**config.mk**
```make
export PLATFORM = asap7
export DESIGN_NAME = video_window_flush_ctrl
export DESIGN_NICKNAME = d
export VERILOG_FILES = /design/src/rtl/video_window_flush_ctrl.sv
export SDC_FILE = /design/constraint.sdc
export NUM_CORES = 1
export LEC_CHECK = 0
export ABC_AREA = 1
export BUFFER_PORTS_ARGS = -buffer_cell BUFx2_ASAP7_75t_R
export CORE_ASPECT_RATIO = 1.1
export CORE_MARGIN = 1
export CORE_UTILIZATION = 51
export CORNER = BC
export CTS_BUF_LIST = BUFx4_ASAP7_75t_R
export DETAILED_ROUTE_END_ITERATION = 10
export HOLD_SLACK_MARGIN = 12.0
export PLACE_DENSITY_LB_ADDON = 0.3
export SYNTH_ARGS = -nofsm -noshare
export SYNTH_HDL_FRONTEND = slang
export SYNTH_SLANG_ARGS = --single-unit
```
**constraint.sdc**
```tcl
# times in ps, capacitances in fF
create_clock -name clk_i -period 213 [get_ports clk_i]
set_input_delay 42.6 -clock clk_i [delete_from_list [all_inputs] [get_ports clk_i]]
set_output_delay 42.6 -clock clk_i [all_outputs]
set_load 2 [all_outputs]
```
**src/rtl/video_window_flush_ctrl.sv**
```systemverilog
`default_nettype none
// ============================================================================
// Module   : video_window_flush_ctrl
// Purpose  : Frame sequencer in front of video_stream_to_window. Admits whole
//            frames under an enable, forwards the stream with one cycle of
//            latency, and appends FLUSH_LINES synthetic zero lines so the
//            window line buffers drain before frame_end_o. Reports the line
//            count and line word count, and pulses on dropped or aborted frames.
// Revision : 1.0 - initial release
// ============================================================================
module video_window_flush_ctrl #(
    parameter  int PX_WIDTH      = 12,
    parameter  int PX_PER_CLK    = 4,
    parameter  int WIN_SIZE      = 3,
    parameter  int MAX_LINE_SIZE = 1936,
    parameter  int FLUSH_LINES   = WIN_SIZE / 2,
    localparam int LW_W          = $clog2((MAX_LINE_SIZE + PX_PER_CLK - 1) / PX_PER_CLK + 1)
) (
    input  logic                           clk_i,
    input  logic                           rst_i,
    input  logic                           en_i,
    input  logic [PX_PER_CLK*PX_WIDTH-1:0] px_data_i,
    input  logic [PX_PER_CLK-1:0]          px_data_val_i,
    input  logic                           line_start_i,
    input  logic                           line_end_i,
    input  logic                           frame_start_i,
    input  logic                           frame_end_i,
    output logic [PX_PER_CLK*PX_WIDTH-1:0] px_data_o,
    output logic [PX_PER_CLK-1:0]          px_data_val_o,
    output logic                           line_start_o,
    output logic                           line_end_o,
    output logic                           frame_start_o,
    output logic                           frame_end_o,
    output logic                           busy_o,
    output logic                           flush_o,
    output logic                           frame_drop_o,
    output logic [15:0]                    line_cnt_o,
    output logic [LW_W-1:0]                line_words_o
);

    localparam int              FL_W       = (FLUSH_LINES > 1) ? $clog2(FLUSH_LINES) : 1;
    localparam logic [FL_W-1:0] C_FL_LAST  = FL_W'((FLUSH_LINES > 0) ? FLUSH_LINES - 1 : 0);
    localparam logic [LW_W-1:0] C_WCNT_MAX = '1;

    typedef enum logic [1:0] {
        S_IDLE   = 2'd0,
        S_ACTIVE = 2'd1,
        S_FLUSH  = 2'd2
    } state_t;

    state_t                          r_state;
    logic [PX_PER_CLK*PX_WIDTH-1:0]  r_px_data;
    logic [PX_PER_CLK-1:0]           r_px_val;
    logic                            r_ls;
    logic                            r_le;
    logic                            r_fs;
    logic                            r_fe;
    logic                            r_busy;
    logic                            r_flush;
    logic                            r_drop;
    logic [LW_W-1:0]                 r_wcnt;
    logic [LW_W-1:0]                 r_line_words;
    logic [LW_W-1:0]                 r_fl_word;
    logic [FL_W-1:0]                 r_fl_line;
    logic [15:0]                     r_lines;
    logic [15:0]                     r_line_cnt;
    logic [PX_PER_CLK-1:0]           r_last_mask;

    logic                            w_accept;
    logic                            w_drop;
    logic [LW_W-1:0]                 w_wcnt_next;
    logic [15:0]                     w_lines_next;
    logic                            w_fl_last_word;
    logic                            w_fl_last_line;

    // Decide whether the current input word belongs to an admitted frame.
    // In ACTIVE only a disabled new frame start is refused (abort to IDLE).
    always_comb begin
        w_accept = 1'b0;
        case (r_state)
            S_IDLE:   w_accept = frame_start_i & en_i;
            S_ACTIVE: w_accept = ~(frame_start_i & ~en_i);
            default:  w_accept = 1'b0;
        endcase
    end

    // Any frame start outside IDLE either aborts the running frame or is dropped
    assign w_drop = frame_start_i & (r_state != S_IDLE);

    // Word counter restarts at 1 on the line start word and saturates
    assign w_wcnt_next = line_start_i ? LW_W'(1) :
                         (r_wcnt == C_WCNT_MAX) ? r_wcnt : r_wcnt + LW_W'(1);

    // A new frame start restarts the line count before this word's line end
    assign w_lines_next = (frame_start_i ? 16'd0 : r_lines) + {15'd0, line_end_i};

    // Flush position decode; a zero line length means a single terminating word
    assign w_fl_last_word = (r_fl_word == r_line_words - LW_W'(1));
    assign w_fl_last_line = (r_fl_line == C_FL_LAST);

    // Frame sequencer: forwarding, line capture, flush generation, all outputs registered
    always_ff @(posedge clk_i) begin
        if (rst_i) begin
            r_state      <= S_IDLE;
            r_px_data    <= '0;
            r_px_val     <= '0;
            r_ls         <= 1'b0;
            r_le         <= 1'b0;
            r_fs         <= 1'b0;
            r_fe         <= 1'b0;
            r_busy       <= 1'b0;
            r_flush      <= 1'b0;
            r_drop       <= 1'b0;
            r_wcnt       <= '0;
            r_line_words <= '0;
            r_fl_word    <= '0;
            r_fl_line    <= '0;
            r_lines      <= '0;
            r_line_cnt   <= '0;
            r_last_mask  <= '0;
        end else begin
            r_px_data <= '0;
            r_px_val  <= '0;
            r_ls      <= 1'b0;
            r_le      <= 1'b0;
            r_fs      <= 1'b0;
            r_fe      <= 1'b0;
            r_busy    <= 1'b0;
            r_flush   <= 1'b0;
            r_drop    <= w_drop;

            case (r_state)
                S_IDLE, S_ACTIVE: begin
                    if (w_accept) begin
                        r_px_data <= px_data_i;
                        r_px_val  <= px_data_val_i;
                        r_ls      <= line_start_i;
                        r_le      <= line_end_i;
                        r_fs      <= frame_start_i;
                        r_fe      <= frame_end_i;
                        r_busy    <= 1'b1;
                        r_wcnt    <= w_wcnt_next;
                        r_lines   <= w_lines_next;
                        r_state   <= S_ACTIVE;
                        if (line_end_i) begin
                            r_line_words <= w_wcnt_next;
                            r_last_mask  <= px_data_val_i;
                        end
                        if (frame_end_i) begin
                            r_line_cnt <= w_lines_next;
                            if (FLUSH_LINES > 0) begin
                                // Frame end is re-issued on the last synthetic word
                                r_fe      <= 1'b0;
                                r_fl_word <= '0;
                                r_fl_line <= '0;
                                r_state   <= S_FLUSH;
                            end else begin
                                r_state <= S_IDLE;
                            end
                        end
                    end else if (r_state == S_ACTIVE) begin
                        // Aborted by a disabled frame start
                        r_lines <= '0;
                        r_state <= S_IDLE;
                    end
                end

                S_FLUSH: begin
                    r_flush <= 1'b1;
                    r_busy  <= 1'b1;
                    if (r_line_words == '0) begin
                        r_fe    <= 1'b1;
                        r_state <= S_IDLE;
                    end else begin
                        r_px_val <= w_fl_last_word ? r_last_mask : '1;
                        r_ls     <= (r_fl_word == '0);
                        r_le     <= w_fl_last_word;
                        if (w_fl_last_word) begin
                            r_fl_word <= '0;
                            if (w_fl_last_line) begin
                                r_fe    <= 1'b1;
                                r_state <= S_IDLE;
                            end else begin
                                r_fl_line <= r_fl_line + FL_W'(1);
                            end
                        end else begin
                            r_fl_word <= r_fl_word + LW_W'(1);
                        end
                    end
                end

                default: r_state <= S_IDLE;
            endcase
        end
    end

    assign px_data_o     = r_px_data;
    assign px_data_val_o = r_px_val;
    assign line_start_o  = r_ls;
    assign line_end_o    = r_le;
    assign frame_start_o = r_fs;
    assign frame_end_o   = r_fe;
    assign busy_o        = r_busy;
    assign flush_o       = r_flush;
    assign frame_drop_o  = r_drop;
    assign line_cnt_o    = r_line_cnt;
    assign line_words_o  = r_line_words;

endmodule
`default_nettype wire

```
Yosys cells after proc, flatten, opt, wreduce, memory -nomap -nowiden
Cells that the tools add are included.

Input bits: 59. Bits in registers: 125. Word-level logic and storage cells: 97.

Bitwise gates (word level): 8. Muxes and demuxes: 40. Reductions and logical operators: 16. Add/sub/neg operators: 5. Eq/ne operators: 11.

Operators by type and width (count): $mux 9 (6); $mux 16 (3); $add 9x1->9 const B (2); $logic_not 9->1 (2); $pmux 9 s2 (1); $add 16x1->16 (1); $mux 1 (14); $mux 2 (6); $mux 4 (3); $pmux 1 s2 (5); $eq 9x9->1 (1); $eq 9x9->1 const B (1); $ne 3x3->1 const B (3); $reduce_and 3->1 (3); $sub 9x1->9 const B (1); $ne 2x2->1 const B (4); $pmux 4 s2 (1); $reduce_bool 2->1 (3); $not 1->1 (5); $reduce_and 5->1 (1); $pmux 2 s2 (1); $reduce_and 2->1 (2); $reduce_and 4->1 (1); $reduce_or 2->1 (2); 6 further kinds (8).

Depth between registers and ports, before layout
Gate-level depths: netlist (run 1).

Depth after elaboration: 6. Mapped depth: 11. Mapped depth without buffers: 10.

Least setup slack after synthesis (run 1)
Ideal clock, no wire load.

Kind: reg2reg. Start: register r_line_words[2] (netlist: line_words_o[2]). End: register r_fl_word[2]. Cell stages (with the launch flop): 11. Path slack: -24.9 ps. Library setup time: 11.8 ps. Clock period less this slack: 237.9 ps. Arrival: 226.1 ps. Required time: 201.2 ps. Cells stage by stage: DFFHQNx1 > NAND2x2 > NOR2x2 > NAND2x2 > NOR2x2 > AOI21x1 > NOR2x2 > INVx1 > AND3x1 > AO21x1 > NOR2x1.

Word-level cells in the longest chain between the ends: 5. Elaborated cells between the ends (all ways): 8.

RTL lines: start, declared (RTL line 62) `logic [LW_W-1:0] r_line_words;`; start signal, assigned (RTL line 146) `r_line_words <= w_wcnt_next;`; $sub 9x1->9 (RTL line 98) `assign w_fl_last_word = (r_fl_word == r_line_words - LW_W'(1));`; $eq 9x9->1 (RTL line 98); $mux 9 (RTL line 178) `if (w_fl_last_word) begin`; $mux 9 (RTL line 171) `if (r_line_words == '0) begin`; $pmux 9 s2 (RTL line 132) `case (r_state)`; end signal, assigned (RTL line 187) `r_fl_word <= r_fl_word + LW_W'(1);`; end, declared (RTL line 63) `logic [LW_W-1:0] r_fl_word;`.

Several ways; a longest one is shown, not always the timed one. The select of a mux whose other input is x is not followed. A chain may end at the register's enable or synchronous reset.

Final worst setup path (run 1)
Start: register r_line_words[2] (netlist: line_words_o[2]). End: register r_px_val[1] (netlist: px_data_val_o[1]).

Word-level cells in the longest chain between the ends: 5. Elaborated cells between the ends (all ways): 6.

RTL lines: $sub 9x1->9 (RTL line 98); $eq 9x9->1 (RTL line 98); $mux 4 (RTL line 175) `r_px_val <= w_fl_last_word ? r_last_mask : '1;`; $mux 4 * (RTL line 171); $pmux 4 s2 * (RTL line 132); end signal, assigned (RTL line 136) `r_px_val <= px_data_val_i;`; end signal, assigned (RTL line 175); end, declared (RTL line 53) `logic [PX_PER_CLK-1:0] r_px_val;`.

Mark *: on every way between the ends. The rest lies on a longest branch, timed or not.

==> metrics, run 1 <==
status finished with violations; failing checks setup timing; CP cell instances NAND2x2 -> NOR2x2 -> BUFx3 -> AOI21x1 -> NOR2x1 -> XOR2x2 -> AOI21x1 -> AOI21x1 -> BUFx3 -> NAND2x2 -> AOI21x1; Min Clock Period, post-route 224 ps; Layout area overhead 36.6%; top cells by count, synth INVx1, DFFHQNx1, AND3x1, AOI21x1, NAND2x1; first-pass GRT wire length 3110 um; Yosys reg bits 124; M3 WL 1040 um; post-place setup slack -11.0 ps; predominant post-synthesis flop cell DFFHQNx1; Detailed Route WL 1950 um; leakage power total 71.1 nW; Worst Clk Skew 5.71 ps; CP Class reg2reg; Final nets 1012; synth unique cells 28; Synth top area share 0.437; Via Count 6570; grt total ovfl 0; layout cell share with drive strength beyond 1 0.466; Vias/cell 6.17; R2R Setup Slk -11 ps; maximum capacitance violations 0; Critical Path Sink Type flop; min-delay worst type in2reg; fin worst setup slack -10.7 ps; number of clock buffers inserted by TritonCTS 17; Worst Max-Slew Pin Slew 73.2 ps; DRT antenna net count 0; Rows 49; die span in y 15.4 um; vias in the first global route 6591; wire per inst 1.83 um; post-synthesis sequential area ratio 0.437; Warnings, synthesis 1; die width 14.1 um; Die Footprint 217 sq um; core area 160 sq um; port bufs 142; critical path arrival 268 ps; CP startpoint kind flop; Max Root-Sink Buffers 2; CP dominant cell by count AOI21x1; H-Tree Depth 4; clk sinks 124; post-synth design cell area 82.7 sq um; Crit path max-delay family simple AND/OR/NAND/NOR gates; Final Hold Fails 0; required time of the critical path 258 ps; RD Place Congestion 0.584; Power Dens Cells 18000 nW/um^2; Util after Layout 0.706; most frequent cell after synthesis INVx1; RSZ-0062 raised after global routing yes; wl on M2 641 um; Slowest cell on crit path DFFHQNx2; Syn Nets 708; Clock Latency Late Sink 57 ps; Worst VDD drop 5590 uV; GR Util All Layers 0.114; Final setup violation count 14; synth top area cells DFFHQNx1, INVx1, AOI21x1; relative slew slack 0.771; Buf+Inv Stages, Crit Path 2; fin crit share 1.05; Ports 143; Max Freq 4470 MHz; syn avg cell area 0.127 sq um; diode count 0; violation count after the first detailed-route iteration 126; leading area contributor after synthesis DFFHQNx1; largest net degree at the start of global routing 51; CTS tree done; ys async rst share 0; Max FO, Critical Path 6; CP max stage delay 49 ps; Pins Over Slew Limit 0; Post-Synthesis Cells 649; DR pass1 iterations 4; DP Wirelength 1350 um; clock root buffer BUFx4; initial core utilization 0.517; number of remaining DRC errors 0; M4 wire length 185 um; Worst-path clk slew 19 ps
[logic make-up (layout without fill, tap and decap cells)]
logic type                count (synthesis)  count (layout)  synth area share
buffers and inverters                   169             486             0.105
AOI/OAI and AO/OA                       148             148             0.196
and+or+nand+nor                         185             185             0.218
DFF                                     124             124             0.437
xor gates and xnor gates                 23              23            0.0446
[worst min-delay path: stages]
cell and delay [ps]:
BUFx2 11, BUFx2 14, AOI22x1 8, AOI21x1 7
[layout make-up]
type,count,area (sq um)
fill,737,47.0
tap,98,2.86
clock inverter,15,2.26
multi-input combinational,356,38.8
timing repair buffer,319,25.1
clock buffer,17,1.74
inverter,135,6.08
sequential,124,36.2
[power by group]
part	leakage (nW)	internal [W]	switching (W)	total, W
clock	2.38	0.000240	0.000397	0.000638
combinational	48.4	0.000217	0.000229	0.000446
sequential	20.3	0.000926	0.0000212	0.000947
total	71.1	0.00138	0.000648	0.00203
[registers in the layout, indices dropped and copies added (netlist names), 4 cells and up]
| name | flops |
|---|---|
| line_cnt_o | 16 |
| r_fl_word | 9 |
| r_last_mask | 4 |
| r_wcnt | 9 |
| px_data_o | 48 |
| r_lines | 16 |
| line_words_o | 9 |
| px_data_val_o | 4 |
[layout by cell type (no fill, tap or decap), types with 19 or more instances in the layout]
cell / count
INVx1: 125
BUFx3: 62
BUFx2: 244
AOI21x1: 46
DFFHQNx1: 123
NAND2x1: 44
AND3x1: 57
NOR2x1: 31
OA21x2: 31
AO21x1: 32
OAI21x1: 19
[metrics by stage]
stage / std cells / TNS, ps / area [sq um] / hold WS [ps] / power [W]
global placement: 925 / -107 / 100 / 37.1 / 0.00136
detailed placement: 925 / -172 / 100 / 37.1 / 0.00137
floorplan: 649 / -175 / 83.3 / 34.7 / 0.00124
global route: 1064 / -187 / 113 / 12.2 / 0.00208
CTS: 1063 / -37.7 / 113 / 14.2 / 0.00202
finish: 1064 / -103 / 113 / 16.2 / 0.00203
[metal layers]
| metal | global-route usage | share of wire |
|---|---|---|
| M5 | 0.0416 | 0.044 |
| M2 | 0.219 | 0.33 |
| M6 | 0 | 0 |
| M7 | 0 | 0 |
| M3 | 0.257 | 0.53 |
| M4 | 0.0341 | 0.095 |
[timing repair]
| item | CTS | global route |
|---|---|---|
| hold buffers | 103 | 0 |
| hold endpoints to repair | 58 | 0 |
| setup buffers | 3 | 1 |
| pin swaps | 5 | 6 |
| setup endpoints to repair | 14 | 17 |
| gates resized for setup | 6 | 9 |
[path summary, 6_finish.rpt]
path | startpoint | endpoint | cells after the start
min | px_data_val_i[2] | px_data_val_o[2]$_SDFF_PP0_ | 4
min reg2reg | r_lines[8]$_SDFFE_PP0P_ | r_lines[8]$_SDFFE_PP0P_ | 1
max reg2reg | line_words_o[2]$_SDFFE_PP0P_ | px_data_val_o[1]$_SDFF_PP0_ | 11
max | line_words_o[2]$_SDFFE_PP0P_ | px_data_val_o[1]$_SDFF_PP0_ | 11
No activity file was read; power rests on OpenSTA's default activity.
==> inputs of run 2 (changes only) <==
--- a/config.mk
+++ b/config.mk
@@ -5,7 +5,6 @@
 export SDC_FILE = /design/constraint.sdc
 export NUM_CORES = 1
 export LEC_CHECK = 0
-export ABC_AREA = 1
 export BUFFER_PORTS_ARGS = -buffer_cell BUFx2_ASAP7_75t_R
 export CORE_ASPECT_RATIO = 1.1
 export CORE_MARGIN = 1
==> run 2 against run 1 <==
  * The run still ends with setup timing unresolved
  * First-iteration DRC count down 6.3%
  * Clock power up 4.4%
  * Highest routed layer unchanged
  * Combinational power down 40%
  * Hold slack about the same
  * Area after synthesis down 1.2%
  * Count of clock-buffer cells in the layout unchanged
  * Cell area down 1.0%
==> metrics, run 2 <==
Final setup violation count 14 (unchanged); GR Util All Layers 0.113 (-0.00110); Post-Synthesis Cells 631 (-2.8%); Layout area overhead 36.8%; Power Dens Cells 16600 nW/um^2 (-7.9%); Vias/cell 6.41 (+3.9%); leading area contributor after synthesis DFFHQNx1; clk sinks 124 (unchanged); Max Root-Sink Buffers 2 (unchanged); top cells by count, synth DFFHQNx1, INVx1, AND3x1, OR3x1, BUFx2; number of clock buffers inserted by TritonCTS 17 (unchanged); most frequent cell after synthesis DFFHQNx1; Ports 143 (unchanged); Yosys reg bits 124 (unchanged); # placed instances 904 (-2.3%); wire per inst 1.86 um (+1.7%); relative slew slack 0.800 (+0.0282); CP startpoint kind flop; critical path arrival 270 ps (+2 ps); synth unique cells 35 (+25%); fin crit share 1.04 (-0.00546); Warnings, synthesis 1 (unchanged); leakage power total 75.5 nW (+6.2%); CTS tree done; Critical Path Sink Type flop; fin worst setup slack -9.52 ps (+1.16 ps); fin cells 1046 (-1.7%); core area 156 sq um (-2.5%); post-synthesis sequential area ratio 0.442 (+0.00515); DR pass1 iterations 4 (unchanged); port bufs 142 (unchanged); die width 14.1 um (-0.50%); Final Hold Fails 0 (unchanged); die span in y 15.3 um (-0.51%); RSZ-0062 raised after global routing yes; Final nets 996 (-1.6%); Worst Clk Skew 3.59 ps (-2.12 ps); Via Count 6708 (+2.1%); status finished with violations; Worst Max-Slew Pin Slew 64.1 ps (-9.01 ps); required time of the critical path 261 ps (+3 ps); DRT antenna net count 0 (unchanged); DR top layer M5; final hold slack 16.2 ps (+0.0418 ps); wl on M2 644 um (+0.47%); min-delay worst type in2reg; Clock Latency Late Sink 56 ps (about the same); failing checks setup timing; Synth top area share 0.442 (+0.00515); Syn Nets 690 (-2.5%); clock root buffer BUFx4; predominant post-synthesis flop cell DFFHQNx1; initial core utilization 0.524 (+0.00697); setup TNS -73.3 ps (+30.0 ps); DP Wirelength 1330 um (-1.4%); maximum capacitance violations 0 (unchanged); violation count after the first detailed-route iteration 118 (-6.3%); post-synth design cell area 81.8 sq um (-1.2%); most frequent cells in the layout BUFx2, DFFHQNx1, INVx1; syn avg cell area 0.130 sq um (+1.7%); Max FO, Critical Path 6 (unchanged); ys async rst share 0 (unchanged); post-route total power 0.00185 W (-8.8%); most common cell after layout, fill and taps aside BUFx2; Min Clock Period, post-route 223 ps (-1.16 ps); Largest register FFs 48 (unchanged); Worst-path clk slew 19 ps (about the same); M4 wire length 163 um (-12%); number of remaining DRC errors 0 (unchanged); Die Footprint 215 sq um (-1.0%); CP Class reg2reg; first-pass GRT wire length 3100 um (-0.29%); Max Freq 4490 MHz (+0.52%); diode count 0 (unchanged); Pins Over Slew Limit 0 (unchanged); layout cell share with drive strength beyond 1 0.499 (+0.0331); grt total ovfl 0 (unchanged); largest net degree at the start of global routing 38 (-25%); RD Place Congestion 0.585 (+0.31%); Worst VDD drop 5060 uV (-9.3%); H-Tree Depth 4 (unchanged); synth top area cells DFFHQNx1, AND3x1, INVx1; M3 WL 1050 um (+1.7%); Rows 48 (-2.0%); vias in the first global route 6668 (+1.2%); Detailed Route WL 1950 um (about the same)
-- run 2: changes by cell type after synthesis, moves of 14 or more --
cell	delta
XNOR2x2	+14
OR3x1	+32
NAND2x1	-26
OA211x2	+17
AOI21x1	-34
INVx1	-20
-- run 2: stage by stage --
step	cell area (sq um)	util	worst slack, ps
after global routing	112	0.716	-14.0
after global placement	99.3	0.636	-37.9
after floorplan	82.3	-	-31.3
after detailed placement	99.3	0.636	-41.0
final	112	0.716	-9.52
after CTS	112	0.716	-7.33
-- run 2: worst paths after layout --
| check | start | end | depth (start not counted) | slack [ps] |
|---|---|---|---|---|
| min reg2reg | r_lines[14]$_SDFFE_PP0P_ | r_lines[14]$_SDFFE_PP0P_ | 1 | 39 |
| max reg2reg | r_lines[0]$_SDFFE_PP0P_ | r_lines[13]$_SDFFE_PP0P_ | 7 | -10 |
| min | line_start_i | line_words_o[4]$_SDFFE_PP0P_ | 3 | 16 |
| max | r_lines[0]$_SDFFE_PP0P_ | r_lines[13]$_SDFFE_PP0P_ | 7 | -10 |
-- run 2: final cells by class --
type                            instances  area [sq um]
Sequential cell                       124          36.2
Tap cell                               96          2.80
Clock inverter                         15          2.45
Clock buffer                           17          1.74
Multi-Input combinational cell        359          38.4
Inverter                              112          4.96
Timing Repair Buffer                  323          25.3
Fill cell                             758          44.3
-- run 2: layer usage --
| metal | vias to the layer above | GRT usage |
|---|---|---|
| M7 | - | 0 |
| M4 | 95 | 0.0297 |
| M3 | 403 | 0.259 |
| M1 | 2712 | - |
| M2 | 3498 | 0.214 |
| M6 | 0 | 0 |
| M5 | 0 | 0.0428 |
-- run 2: cell families after synthesis --
family / share of synthesized area
AO/OA/AOI/OAI: 0.161
AND/OR/NAND/NOR: 0.238
flip-flops: 0.442
buffers and inverters: 0.0960
XOR/XNOR: 0.0630
-- run 2: worst max-delay path: stages, from the launching register on --
cell,delay [ps]
DFFHQNx1,42
OR2x2,20
OR5x1,35
OR5x2,47
OR3x1,28
BUFx3,16
OAI21x1,8
OA21x2,17
-- run 2: timing repair --
item                                   4_1_cts  5_1_grt
setup buffers                               10        0
gates resized for setup                      2        2
hold buffers                               100        0
pin swaps                                    9        7
endpoints found under the hold margin       51        0
gates cloned                                 0        0
setup endpoints to repair                   22       18
-- run 2: power by group --
part           leakage (nW)  internal, W  total, W  switching [W]
sequential             20.4     0.000905  0.000918      0.0000132
clock                  2.59     0.000250  0.000666       0.000417
combinational          52.5     0.000140  0.000268       0.000127
